`src/rtl/bus_arbiter_if.sv`:
```
// Control-line bundle between bus masters, the arbiter and the slave side.
// The arbiter uses the slave modport; the master modport drives requests.
interface bus_arbiter_if #(
  parameter int unsigned N_MASTERS = 2
);
  localparam int unsigned OW = (N_MASTERS > 1) ? $clog2(N_MASTERS) : 1;

  logic [N_MASTERS-1:0] M_REQ;
  logic [N_MASTERS-1:0] M_UTIL;
  logic [N_MASTERS-1:0] M_RW;
  logic                 S_ACK;
  logic [N_MASTERS-1:0] M_GRANT;
  logic [N_MASTERS-1:0] M_ACK;
  logic                 S_UTIL;
  logic                 S_RW;
  logic [OW-1:0]        OWNER;
  logic                 BUS_BUSY;
  logic                 TIMEOUT_EVT;

  modport master (
    output M_REQ, M_UTIL, M_RW, S_ACK,
    input  M_GRANT, M_ACK, S_UTIL, S_RW, OWNER, BUS_BUSY, TIMEOUT_EVT
  );

  modport slave (
    input  M_REQ, M_UTIL, M_RW, S_ACK,
    output M_GRANT, M_ACK, S_UTIL, S_RW, OWNER, BUS_BUSY, TIMEOUT_EVT
  );
endinterface

```
`src/rtl/bus_arbiter.sv`:
```
// Round-robin arbiter for the shared serial bus: one-hot grant, control-line
// routing to the slave side, ACK return to the owner, revocation of unused grants.
module bus_arbiter #(
  parameter int unsigned N_MASTERS = 2,
  parameter int unsigned TIMEOUT   = 32
) (
  input logic          CLK,
  input logic          RSTN,
  bus_arbiter_if.slave bus
);
  localparam int unsigned OW = (N_MASTERS > 1) ? $clog2(N_MASTERS) : 1;
  localparam int unsigned CW = $clog2(TIMEOUT + 1);

  typedef enum logic [1:0] {
    ST_IDLE,
    ST_GRANTED,
    ST_BUSY,
    ST_RELEASE
  } state_t;

  state_t               r_state, w_state;
  logic [N_MASTERS-1:0] r_grant, w_grant;
  logic [OW-1:0]        r_owner, w_owner;
  logic [OW-1:0]        r_last,  w_last;
  logic [CW-1:0]        r_cnt,   w_cnt;
  logic                 r_busy,  w_busy;
  logic                 r_tevt,  w_tevt;

  logic                 w_found;
  logic [OW-1:0]        w_win;

  // Round-robin search starting just after the last owner, with wrap-around
  always_comb begin
    w_found = 1'b0;
    w_win   = '0;
    for (int k = 1; k <= int'(N_MASTERS); k++) begin
      for (int i = 0; i < int'(N_MASTERS); i++) begin
        if (!w_found && bus.M_REQ[i] &&
            (((int'(r_last) + k) % int'(N_MASTERS)) == i)) begin
          w_found = 1'b1;
          w_win   = OW'(i);
        end
      end
    end
  end

  always_ff @(posedge CLK or posedge RSTN) begin
    if (RSTN) begin
      r_state <= ST_IDLE;
      r_grant <= '0;
      r_owner <= '0;
      r_last  <= OW'(N_MASTERS - 1);
      r_cnt   <= '0;
      r_busy  <= 1'b0;
      r_tevt  <= 1'b0;
    end else begin
      r_state <= w_state;
      r_grant <= w_grant;
      r_owner <= w_owner;
      r_last  <= w_last;
      r_cnt   <= w_cnt;
      r_busy  <= w_busy;
      r_tevt  <= w_tevt;
    end
  end

  always_comb begin
    w_state = r_state;
    w_grant = r_grant;
    w_owner = r_owner;
    w_last  = r_last;
    w_cnt   = r_cnt;
    w_busy  = r_busy;
    w_tevt  = 1'b0;

    unique case (r_state)
      ST_IDLE, ST_RELEASE: begin
        if (w_found) begin
          w_state = ST_GRANTED;
          w_grant = N_MASTERS'(1) << w_win;
          w_owner = w_win;
          w_last  = w_win;
          w_cnt   = '0;
        end else begin
          w_state = ST_IDLE;
          w_grant = '0;
        end
      end

      // Release beats first use, which beats the timeout on the same edge
      ST_GRANTED: begin
        if (!bus.M_REQ[r_owner]) begin
          w_state = ST_RELEASE;
          w_grant = '0;
          w_busy  = 1'b0;
        end else if (bus.M_UTIL[r_owner]) begin
          w_state = ST_BUSY;
          w_busy  = 1'b1;
        end else if (r_cnt == CW'(TIMEOUT - 1)) begin
          w_state = ST_RELEASE;
          w_grant = '0;
          w_busy  = 1'b0;
          w_tevt  = 1'b1;
        end else begin
          w_cnt = r_cnt + CW'(1);
        end
      end

      ST_BUSY: begin
        if (!bus.M_REQ[r_owner]) begin
          w_state = ST_RELEASE;
          w_grant = '0;
          w_busy  = 1'b0;
        end
      end

      default: begin
        w_state = ST_IDLE;
        w_grant = '0;
        w_busy  = 1'b0;
      end
    endcase
  end

  assign bus.M_GRANT     = r_grant;
  assign bus.OWNER       = r_owner;
  assign bus.BUS_BUSY    = r_busy;
  assign bus.TIMEOUT_EVT = r_tevt;

  // Only the owner's control lines reach the slaves, and ACK only returns to it
  assign bus.S_UTIL = |(bus.M_UTIL & r_grant);
  assign bus.S_RW   = |(bus.M_RW & r_grant);
  assign bus.M_ACK  = r_grant & {N_MASTERS{bus.S_ACK}};

endmodule

```
`src/flat_wrapper.sv`:
```
// flat-port wrapper written by rule: the top's interface ports become plain ports
module bus_arbiter_flat 
#(
  parameter int unsigned N_MASTERS = 2,
  parameter int unsigned TIMEOUT   = 32
)
  (CLK, RSTN, bus_M_REQ, bus_M_UTIL, bus_M_RW, bus_S_ACK, bus_M_GRANT, bus_M_ACK, bus_S_UTIL, bus_S_RW, bus_OWNER, bus_BUS_BUSY, bus_TIMEOUT_EVT);
  bus_arbiter_if #(.N_MASTERS(N_MASTERS)) bus_i ();
  input logic CLK;
  input logic RSTN;
  input wire logic [$bits(bus_i.M_REQ)-1:0] bus_M_REQ;
  input wire logic [$bits(bus_i.M_UTIL)-1:0] bus_M_UTIL;
  input wire logic [$bits(bus_i.M_RW)-1:0] bus_M_RW;
  input wire logic [$bits(bus_i.S_ACK)-1:0] bus_S_ACK;
  output wire logic [$bits(bus_i.M_GRANT)-1:0] bus_M_GRANT;
  output wire logic [$bits(bus_i.M_ACK)-1:0] bus_M_ACK;
  output wire logic [$bits(bus_i.S_UTIL)-1:0] bus_S_UTIL;
  output wire logic [$bits(bus_i.S_RW)-1:0] bus_S_RW;
  output wire logic [$bits(bus_i.OWNER)-1:0] bus_OWNER;
  output wire logic [$bits(bus_i.BUS_BUSY)-1:0] bus_BUS_BUSY;
  output wire logic [$bits(bus_i.TIMEOUT_EVT)-1:0] bus_TIMEOUT_EVT;
  assign bus_i.M_REQ = bus_M_REQ;
  assign bus_i.M_UTIL = bus_M_UTIL;
  assign bus_i.M_RW = bus_M_RW;
  assign bus_i.S_ACK = bus_S_ACK;
  assign bus_M_GRANT = bus_i.M_GRANT;
  assign bus_M_ACK = bus_i.M_ACK;
  assign bus_S_UTIL = bus_i.S_UTIL;
  assign bus_S_RW = bus_i.S_RW;
  assign bus_OWNER = bus_i.OWNER;
  assign bus_BUS_BUSY = bus_i.BUS_BUSY;
  assign bus_TIMEOUT_EVT = bus_i.TIMEOUT_EVT;
  bus_arbiter #(.N_MASTERS(N_MASTERS), .TIMEOUT(TIMEOUT)) u_core (.CLK(CLK), .RSTN(RSTN), .bus(bus_i));
endmodule
```
`config.mk`:
```
export PLATFORM = ihp-sg13g2
export DESIGN_NAME = bus_arbiter_flat
export DESIGN_NICKNAME = d
export VERILOG_FILES = /design/src/rtl/bus_arbiter_if.sv /design/src/rtl/bus_arbiter.sv /design/src/flat_wrapper.sv
export SDC_FILE = /design/constraint.sdc
export NUM_CORES = 1
export LEC_CHECK = 0
export ABC_AREA = 1
export BUFFER_PORTS_ARGS = -buffer_cell sg13g2_buf_4
export CAP_MARGIN = 40
export CORE_AREA = 22 22 85 88
export CTS_BUF_LIST = sg13g2_buf_8 sg13g2_buf_16
export CTS_CLUSTER_DIAMETER = 200
export DETAILED_ROUTE_END_ITERATION = 10
export DIE_AREA = 0 0 107 110
export GPL_TIMING_DRIVEN = 0
export HOLD_SLACK_MARGIN = 0.06
export SYNTH_ARGS = -nofsm -noshare
export SYNTH_HDL_FRONTEND = slang
export SYNTH_SLANG_ARGS = --single-unit
```
`constraint.sdc`:
```
create_clock -name CLK -period 1.35 [get_ports CLK]
set_input_delay 0.0675 -clock CLK [delete_from_list [all_inputs] [get_ports CLK]]
set_output_delay 0.0675 -clock CLK [all_outputs]
set_load 0.005 [all_outputs]
```
==> impl_metrics.toml, run 1 <==
[run_status]
status = "finished, final reports clean"

[synthesis]
synthTopCellsByArea = "dfrbpq_1 48%, nand2_1 16%, inv_1 8.0%"
synth.ff_latch_count = 14
syn_inst = 109
yosysUniqueCellTypes = 16
syn-cell-area_mm2 = 0.00142
syn_nets = 118
yosysTopAreaCell = "dfrbpq_1"
ys_seq_area_frac = 0.482
yosysTopAreaCellShare = 0.482
syn_area_per_cell_um2 = 13.1
ys_warn_count = 1

[sta]
period_needed_ns = 1.03
drv_fanout = 0
hold_violations = 0
fin_skew_ns = 0.00319
fin_setup_tns_ns = 0
slew_viol_final = 0
setup_slack_ns = 0.317
worstMarginPinSlew_ns = 0.248
rsz0062_at_grt = "false"
slew_headroom = 0.901
holdWs_ns = 0.226
finalCritPeriodShare = 0.765
setup_viol = 0
timing.fmax_mhz = 968

[cells_and_area]
n_antenna_cell = 0
drive_gt1_frac = 0.244
fill_cells = 263
fin_nets = 142
synthToLayoutAreaGrowth_pct = 23.3
fin_util = 0.435
fin_area_mm2 = 0.00176
instances_no_fill = 131

[power]
power_mw = 1.58
ir_drop_v = 0.0113
p_leak_nw = 151
powerDensity_mw_per_mm2 = 897

[clock_tree]
cts_buffers = 3
holdBufCountCts = 0
cts_root_buf = "buf_8"
htree_levels = 1
cts_resized = 0
clk_path_buf_depth = 2
clock_latency_ns = 0.13
cts_tree = "done"
clkSinkCount = 14
cts.clk_slew.worst_paths_ns = 0.03
cts_setup_buffers = 0

[route]
drt_pass1_iterations = 4
remaining_drc_errors = 0
drtIter0Drc = 65
ant_nets = 0
via_per_inst = 5.25
vias = 688
drt-wirelength-per-cell_um = 19.8
drt-total-wl_mm = 2.60

[min_path]
hold_start = "bus_M_REQ[1]"
hp-class = "in -> reg"
hold_depth = 5
min_to = "u_core.bus.OWNER"

[floorplanning]
pin_count = 18
dieArea_mm2 = 0.0118
tap_cells = 0
initial_core_util = 0.352
rows = 17
die_h_um = 110
core_area_mm2 = 0.00404
fp.dieW_um = 107

[place]
dp_cells = 128
post-place-ws_ns = 0.309
dp_hpwl_mm = 2.21
routabilityCongestion = 0.538
placed_area_mm2 = 0.00169
port_buffers = 17

[setup_path]
rrSetupSlack_ns = 0.32
path_class = "reg -> reg"
r2r-start = "u_core.r_cnt[0]"
cp-end-kind = "flip-flop"
critPathLaunchType = "flip-flop"
r2r_end = "u_core.r_cnt[0]"
path_max_fanout = 4
ff2ff_path_depth = 6
arrival_ns = 1.03
required_ns = 1.35

[flow_run]
max_cap_viol_count = 0

[global_route]
antenna_found_initial = 0
grt_pass1_wl_mm = 4.39
groute.usage.overall = 0.0335
grt_pass1_vias = 720
grt-ovfl-total = 0
grt_max_degree = 9
[per-layer routing]
layer | GRT usage | vias up | routed length (um)
Metal5 | 0 | - | 0
Metal4 | 0 | 0 | 39
Metal3 | 0.0573 | 8 | 1250
Metal2 | 0.0788 | 291 | 1310
Metal1 | - | 389 | -
[report_power, final]
part | internal [mW] | switching (mW) | total [mW]
registers | 0.741 | 0.0651 | 0.806
clock network | 0.164 | 0.0906 | 0.255
logic | 0.220 | 0.295 | 0.515
total | 1.13 | 0.451 | 1.58
[registers in the layout, summed over array words and instances (netlist names)]
signal,cells
u_core.bus.M_GRANT,2
u_core.bus.BUS_BUSY,1
u_core.bus.OWNER,1
u_core.r_last,1
u_core.r_state,2
u_core.r_cnt,6
u_core.bus.TIMEOUT_EVT,1
[worst max-delay path: stages (launching register included)]
cell and delay (ns):
dfrbpq_1 0.21, nand2_2 0.08, nor3_2 0.15, nand3_1 0.17, nand3_1 0.13, nor2b_1 0.13, a21oi_1 0.04
[cell type report]
class	count	area [um^2]	share of cell area
sequential	14	686	0.390
multi-input combinational	70	591	0.337
timing repair buffer	19	261	0.149
inverter	25	147	0.0837
clock buffer	3	70.8	0.0403
[synth_stat cells, drive strengths merged]
| library cell | count |
|---|---|
| nand2 | 35 |
| inv | 25 |
| dfrbpq | 14 |
| o21ai | 9 |
| nor2 | 7 |
| nor3 | 6 |
| nand3 | 5 |
| a21oi | 4 |
| nor2b | 3 |
| nand2b | 1 |
[logic make-up after synthesis]
| group | after synthesis | synth area share |
|---|---|---|
| flip-flops | 14 | 0.482 |
| AND/OR/NAND/NOR | 57 | 0.332 |
| buffers and inverters | 25 | 0.103 |
| AO/OA/AOI/OAI | 13 | 0.0828 |
[cells in the final DEF (no fill, tap or decap)]
cell type / count
buf_1: 2
o21ai_1: 9
nor3_1: 5
nor2_1: 5
nand2_2: 4
nor2_2: 2
inv_1: 21
nor2b_2: 1
inv_2: 3
nand3_1: 5
buf_4: 17
dfrbpq_1: 14
nand2b_1: 1
a21oi_1: 4
inv_4: 1
nor3_2: 1
nor2b_1: 2
nand2_1: 31
buf_8: 3
[worst max path at each step]
stage | from | endpoint | slack [ns]
detailed placement | u_core.r_cnt[0] | u_core.bus.BUS_BUSY | 0.31
global placement | u_core.bus.OWNER | u_core.r_cnt[4] | 0.36
finish | u_core.r_cnt[0] | u_core.r_cnt[0] | 0.32
floorplan | u_core.r_cnt[0] | u_core.r_cnt[4] | 0.46
CTS | u_core.r_cnt[0] | u_core.r_cnt[0] | 0.31
global route | u_core.r_cnt[0] | u_core.r_cnt[4] | 0.19
(Power assumes the default switching activity.)
==> run 2, diff against run 1 <==
--- a/config.mk
+++ b/config.mk
@@ -5,7 +5,7 @@
 export SDC_FILE = /design/constraint.sdc
 export NUM_CORES = 1
 export LEC_CHECK = 0
-export ABC_AREA = 1
+export ABC_AREA = 0
 export BUFFER_PORTS_ARGS = -buffer_cell sg13g2_buf_4
 export CAP_MARGIN = 40
 export CORE_AREA = 22 22 85 88
==> constraint.sdc (replaced) <==
create_clock -name CLK -period 0.92 [get_ports CLK]
set_input_delay 0.046 -clock CLK [delete_from_list [all_inputs] [get_ports CLK]]
set_output_delay 0.046 -clock CLK [all_outputs]
set_load 0.005 [all_outputs]
==> run 2 against run 1 <==
  * The flow now finishes with violations (setup timing)
  * Register-to-register slack lost 0.41 ns
  * Largest cell class is now multi-input combinational cells
  * Count of clock-buffer cells in the layout unchanged
  * Combinational power up 75%
  * Critical path type unchanged
  * Clock power up 54%
  * Highest routed layer unchanged
  * Die area did not move
==> impl_metrics.toml, run 2 <==
[clock_tree]
cts_buffers = 3
htree_levels = 1
cts_tree = "done"
cts_root_buf = "buf_8"
cts.clk_slew.worst_paths_ns = 0.03
clock_latency_ns = 0.13
clk_path_buf_depth = 2
holdBufCountCts = 0
clkSinkCount = 14

[cells_and_area]
regMostFlops = "u_core.r_cnt"
n_antenna_cell = 0
final_common_cell = "buf_1"
synthToLayoutAreaGrowth_pct = 38.9
layout_common_cells = "21 x buf_1, 19 x buf_4, 12 x o21ai_1, 10 x dfrbpq_1"
multi_input_area_um2 = 726
instances_no_fill = 138
drive_gt1_frac = 0.290
largest_reg_flops = 6
fin_nets = 148
fill_cells = 238
register_area_um2 = 693

[setup_path]
slowest_delay_ns = 0.20
critPathLaunchType = "flip-flop"
cp-end-kind = "flip-flop"
crit_chain = "nand2b_2 -> o21ai_1 -> buf_2 -> nand3_1 -> o21ai_1 -> a21oi_1"
critPathMostFrequentCell = "o21ai_1"
crit_slowest_cell = "dfrbpq_2"
arrival_ns = 1.02
path_class = "reg -> reg"
path_max_fanout = 5
required_ns = 0.93
worst-path-buf-inv = 1
path_delay_family = "compound AO/OA/AOI/OAI gates"

[synthesis]
yosysTopAreaCellShare = 0.483
synthTopCellsByArea = "dfrbpq_1 48%, o21ai_1 7.7%, and2_1 5.8%"
synthFlopType = "dfrbpq_1"
syn_area_per_cell_um2 = 15.3
syn-cell-area_mm2 = 0.00142
yosysUniqueCellTypes = 23
yosysTopAreaCell = "dfrbpq_1"
syn_inst = 93
ys_seq_area_frac = 0.483
ys_warn_count = 1
synthTopCellsByCount = "14 x dfrbpq_1, 12 x o21ai_1, 9 x and2_1"
synth.ff_latch_count = 14
syn_nets = 102
synth.most_common_cell = "dfrbpq_1"

[global_route]
groute.usage.overall = 0.0368
antenna_found_initial = 0
grt_max_degree = 9
grt_pass1_vias = 726
grt-ovfl-total = 0
grt_pass1_wl_mm = 4.51
grtUsagemetal2 = 0.113
metal4_usage = 0
grt-busiest-layer = "Metal2"
use_metal3 = 0.0427

[route]
drt-total-wl_mm = 3.24
remaining_drc_errors = 0
via_per_inst = 5.96
drtIter0Drc = 62
vias = 823
ant_nets = 0
drt-wirelength-per-cell_um = 23.5
drt_pass1_iterations = 4

[place]
routabilityCongestion = 0.453
port_buffers = 17
dp_cells = 114
dp_hpwl_mm = 2.19
post-place-ws_ns = -0.147

[power]
powerDensity_mw_per_mm2 = 1250
ir_drop_v = 0.00477
p_leak_nw = 144

[floorplanning]
initial_core_util = 0.351
core_area_mm2 = 0.00404
tap_cells = 0
dieArea_mm2 = 0.0118
rows = 17
pin_count = 18
fp.dieW_um = 107
die_h_um = 110

[sta]
fin_setup_tns_ns = -0.376
holdWs_ns = 0.136
setup_slack_ns = -0.0905
worstMarginPinSlew_ns = 0.237
fin_skew_ns = 0.00378
setup_viol = 7
drv_fanout = 0
finalCritPeriodShare = 1.10
slew_headroom = 0.905
slew_viol_final = 0
period_needed_ns = 1.01
rsz0062_at_grt = "true"
hold_violations = 0
timing.fmax_mhz = 990

[flow_run]
max_cap_viol_count = 0

[run_status]
violations = "setup timing"
status = "finished, violations left"

[min_path]
hp-class = "in -> reg"
run 2: cell types whose count changed in the layout (fill, tap and decap cells not counted), sizes merged, moves of 2 or more:
cell	delta
nand4	+2
o21ai	+3
and2	+10
a22oi	+7
nand2b	+4
nand3b	+2
inv	-17
a21o	+2
a21oi	+2
nand2	-29
buf	+22
nor3	-4
run 2: final timing paths:
kind / startpoint / end / slack (ns) / depth (start not counted)
worst min register to register: u_core.bus.BUS_BUSY / u_core.bus.BUS_BUSY / 0.30 / 2
min in group asynchronous: RSTN / u_core.bus.TIMEOUT_EVT / 0.34 / 3
max in group asynchronous: RSTN / u_core.bus.M_GRANT[0] / 0.51 / 3
worst max-delay path: u_core.bus.OWNER / u_core.r_cnt[4] / -0.09 / 6
worst min-delay path: bus_M_REQ[0] / u_core.r_last / 0.14 / 3
worst max register to register: u_core.bus.OWNER / u_core.r_cnt[4] / -0.09 / 6
run 2: worst reg2reg max path: stages, from the launching register on:
cell	delay (ns)
dfrbpq_2	0.20
nand2b_2	0.12
o21ai_1	0.09
buf_2	0.12
nand3_1	0.13
o21ai_1	0.14
a21oi_1	0.09
run 2: where the power goes:
part,internal [mW],switching (mW)
combinational,0.466,0.435
clock,0.244,0.148
sequential,1.07,0.0972
run 2: logic make-up (layout without fill, tap and decap cells):
| kind of cell | after synthesis | count (layout) | synth area share |
|---|---|---|---|
| AND/OR/NAND/NOR | 44 | 44 | 0.289 |
| flip-flops | 14 | 14 | 0.483 |
| AO/OA/AOI/OAI | 27 | 27 | 0.187 |
| multiplexers | 1 | 1 | 0.0141 |
| buffers and inverters | 7 | 52 | 0.0269 |
run 2: final cells by class:
class / instances / area share
Sequential cell: 14 / 0.352
Clock inverter: 1 / 0.00276
Timing Repair Buffer: 41 / 0.222
Inverter: 7 / 0.0193
Multi-Input combinational cell: 72 / 0.368
Clock buffer: 3 / 0.0359
run 2: timing repair:
action / CTS / global route
hold endpoints to repair: 0 / 0
gates resized for setup: 6 / 7
pin swaps: 7 / 7
setup buffers: 11 / 9
setup endpoints to repair: 12 / 11
run 2: metrics by stage:
stage | instance area, um^2 | power, mW | utilization
after floorplan | 1420 | 1.60 | -
after global placement | 1670 | 1.90 | 0.413
after detailed placement | 1700 | 1.94 | 0.420
after CTS | 1880 | 2.40 | 0.464
after global routing | 1970 | 2.57 | 0.488
final | 1970 | 2.46 | 0.488
run 2: layer usage:
layer,up-vias,wire length (um)
Metal2,375,2070
Metal3,16,1050
Metal1,432,-
Metal4,0,118
Metal5,-,0
==> run 3, diff against run 2 <==
--- a/config.mk
+++ b/config.mk
@@ -18,3 +18,4 @@
 export SYNTH_ARGS = -nofsm -noshare
 export SYNTH_HDL_FRONTEND = slang
 export SYNTH_SLANG_ARGS = --single-unit
+export TNS_END_PERCENT = 1
==> run 3 against run 2 <==
  * The flow still finishes with violations (setup timing)
  * Final cell count down 7.2%
  * Sequential share of layout area up 2.0 points
  * Final area decreased by 5.4%
  * Combinational power down 7.3%
  * Highest routed layer unchanged
  * Non-clock buffer count down 10
  * Routed wire length is 12% lower
  * Sequential power about the same
  * Hold slack got worse by 0.016 ns
  * Largest cell class unchanged
  * Clock skew is 0.0021 ns lower
  * Largest power group unchanged
  * Fmax grew 1.1%
==> impl_metrics.toml, run 3 (synthesized netlist as in run 2, its figures left out) <==
[run_status]
status = "finished, violations left"
violations = "setup timing"

[floorplanning]
dieArea_mm2 = 0.0118
rows = 17
tap_cells = 0
pin_count = 18
fp.dieW_um = 107
die_h_um = 110
initial_core_util = 0.351
core_area_mm2 = 0.00404

[setup_path]
critPathLaunch = "u_core.bus.OWNER"
path_class = "reg -> reg"
r2r-start = "u_core.bus.OWNER"
path_max_fanout = 6
critPathLaunchType = "flip-flop"
cp-end-kind = "flip-flop"
arrival_ns = 1.00
required_ns = 0.92
rrSetupSlack_ns = -0.08

[power]
ir_drop_v = 0.00646
powerDensity_mw_per_mm2 = 1280
p_leak_nw = 149
power_mw = 2.38

[sta]
setup_slack_ns = -0.0799
rsz0062_at_grt = "true"
timing.fmax_mhz = 1000
fin_skew_ns = 0.00168
drv_fanout = 0
slew_viol_final = 0
hold_violations = 0
holdWs_ns = 0.120
slew_headroom = 0.910
finalCritPeriodShare = 1.09
period_needed_ns = 1.00
worstMarginPinSlew_ns = 0.226
setup_viol = 8

[clock_tree]
holdBufCountCts = 0
cts_buffers = 3
clk_path_buf_depth = 2
cts_root_buf = "buf_8"
htree_levels = 1
cts_tree = "done"
clock_latency_ns = 0.13
cts.clk_slew.worst_paths_ns = 0.03
clkSinkCount = 14

[cells_and_area]
layout_common_cells = "17 x buf_4, 12 x o21ai_1, 12 x buf_1, 10 x dfrbpq_1"
synthToLayoutAreaGrowth_pct = 31.3
multi_input_area_um2 = 704
regMostFlops = "u_core.r_cnt"
register_area_um2 = 693
final_common_cell = "buf_4"
largest_reg_flops = 6
n_antenna_cell = 0
fin_nets = 138
fill_cells = 237
drive_gt1_frac = 0.266

[global_route]
grt_pass1_wl_mm = 4.42
grt-ovfl-total = 0
antenna_found_initial = 0
groute.usage.overall = 0.0352
grt_pass1_vias = 694
grt_max_degree = 9

[route]
vias = 771
drt-total-wl_mm = 2.87
ant_nets = 0
remaining_drc_errors = 0
drtIter0Drc = 71
via_per_inst = 6.02
drt-wirelength-per-cell_um = 22.4
drt_pass1_iterations = 4

[place]
port_buffers = 17
routabilityCongestion = 0.482
dp_hpwl_mm = 2.18

[flow_run]
max_cap_viol_count = 0

[min_path]
hp-class = "in -> reg"
hold_start = "bus_M_REQ[0]"
[run 3: what timing repair did]
action,CTS,global route
setup endpoints to repair,12,12
hold endpoints to repair,0,0
setup buffers,8,2
gates resized for setup,6,1
gates cloned,0,0
pin swaps,10,5
[run 3: path summary, 6_finish.rpt]
kind | to | cells past startpoint
worst max-delay path | u_core.bus.BUS_BUSY | 7
worst min-delay path | u_core.r_last | 3
worst max register to register | u_core.bus.BUS_BUSY | 7
worst min register to register | u_core.r_cnt[4] | 2
max in group asynchronous | u_core.bus.BUS_BUSY | 3
min in group asynchronous | u_core.bus.OWNER | 3
[run 3: area by class of cell]
type,count,share of cell area
Clock buffer,3,0.0380
Timing Repair Buffer,31,0.189
Inverter,7,0.0204
Sequential cell,14,0.372
Multi-Input combinational cell,72,0.378
Clock inverter,1,0.00292
[run 3: stage by stage]
step,setup slack [ns],cells,cell area (um^2),utilization,TNS (ns)
after global routing,-0.130,128,1860,0.461,-1.03
after detailed placement,-0.176,114,1700,0.420,-1.19
final,-0.0799,128,1860,0.461,-0.388
after floorplan,-0.00839,93,1420,-,-0.0190
after global placement,-0.125,110,1670,0.413,-0.753
after CTS,-0.0558,126,1850,0.457,-0.236
[run 3: report_power, final]
group | total, mW | internal [mW] | switching [mW]
clock network | 0.383 | 0.244 | 0.139
logic | 0.835 | 0.425 | 0.410
registers | 1.16 | 1.07 | 0.0901
[run 3: critical path, stage by stage, from the launching register on]
cell	delay, ns
dfrbpq_2	0.18
nand2b_2	0.10
o21ai_1	0.09
buf_2	0.11
buf_1	0.08
and2_2	0.13
a22oi_1	0.09
o21ai_1	0.09
[run 3: routing by layer]
| metal | routed length [um] | up-vias | global-route usage |
|---|---|---|---|
| Metal5 | 0 | - | 0 |
| Metal3 | 1070 | 22 | 0.0459 |
| Metal4 | 132 | 0 | 0 |
| Metal2 | 1660 | 338 | 0.101 |
| Metal1 | - | 411 | - |
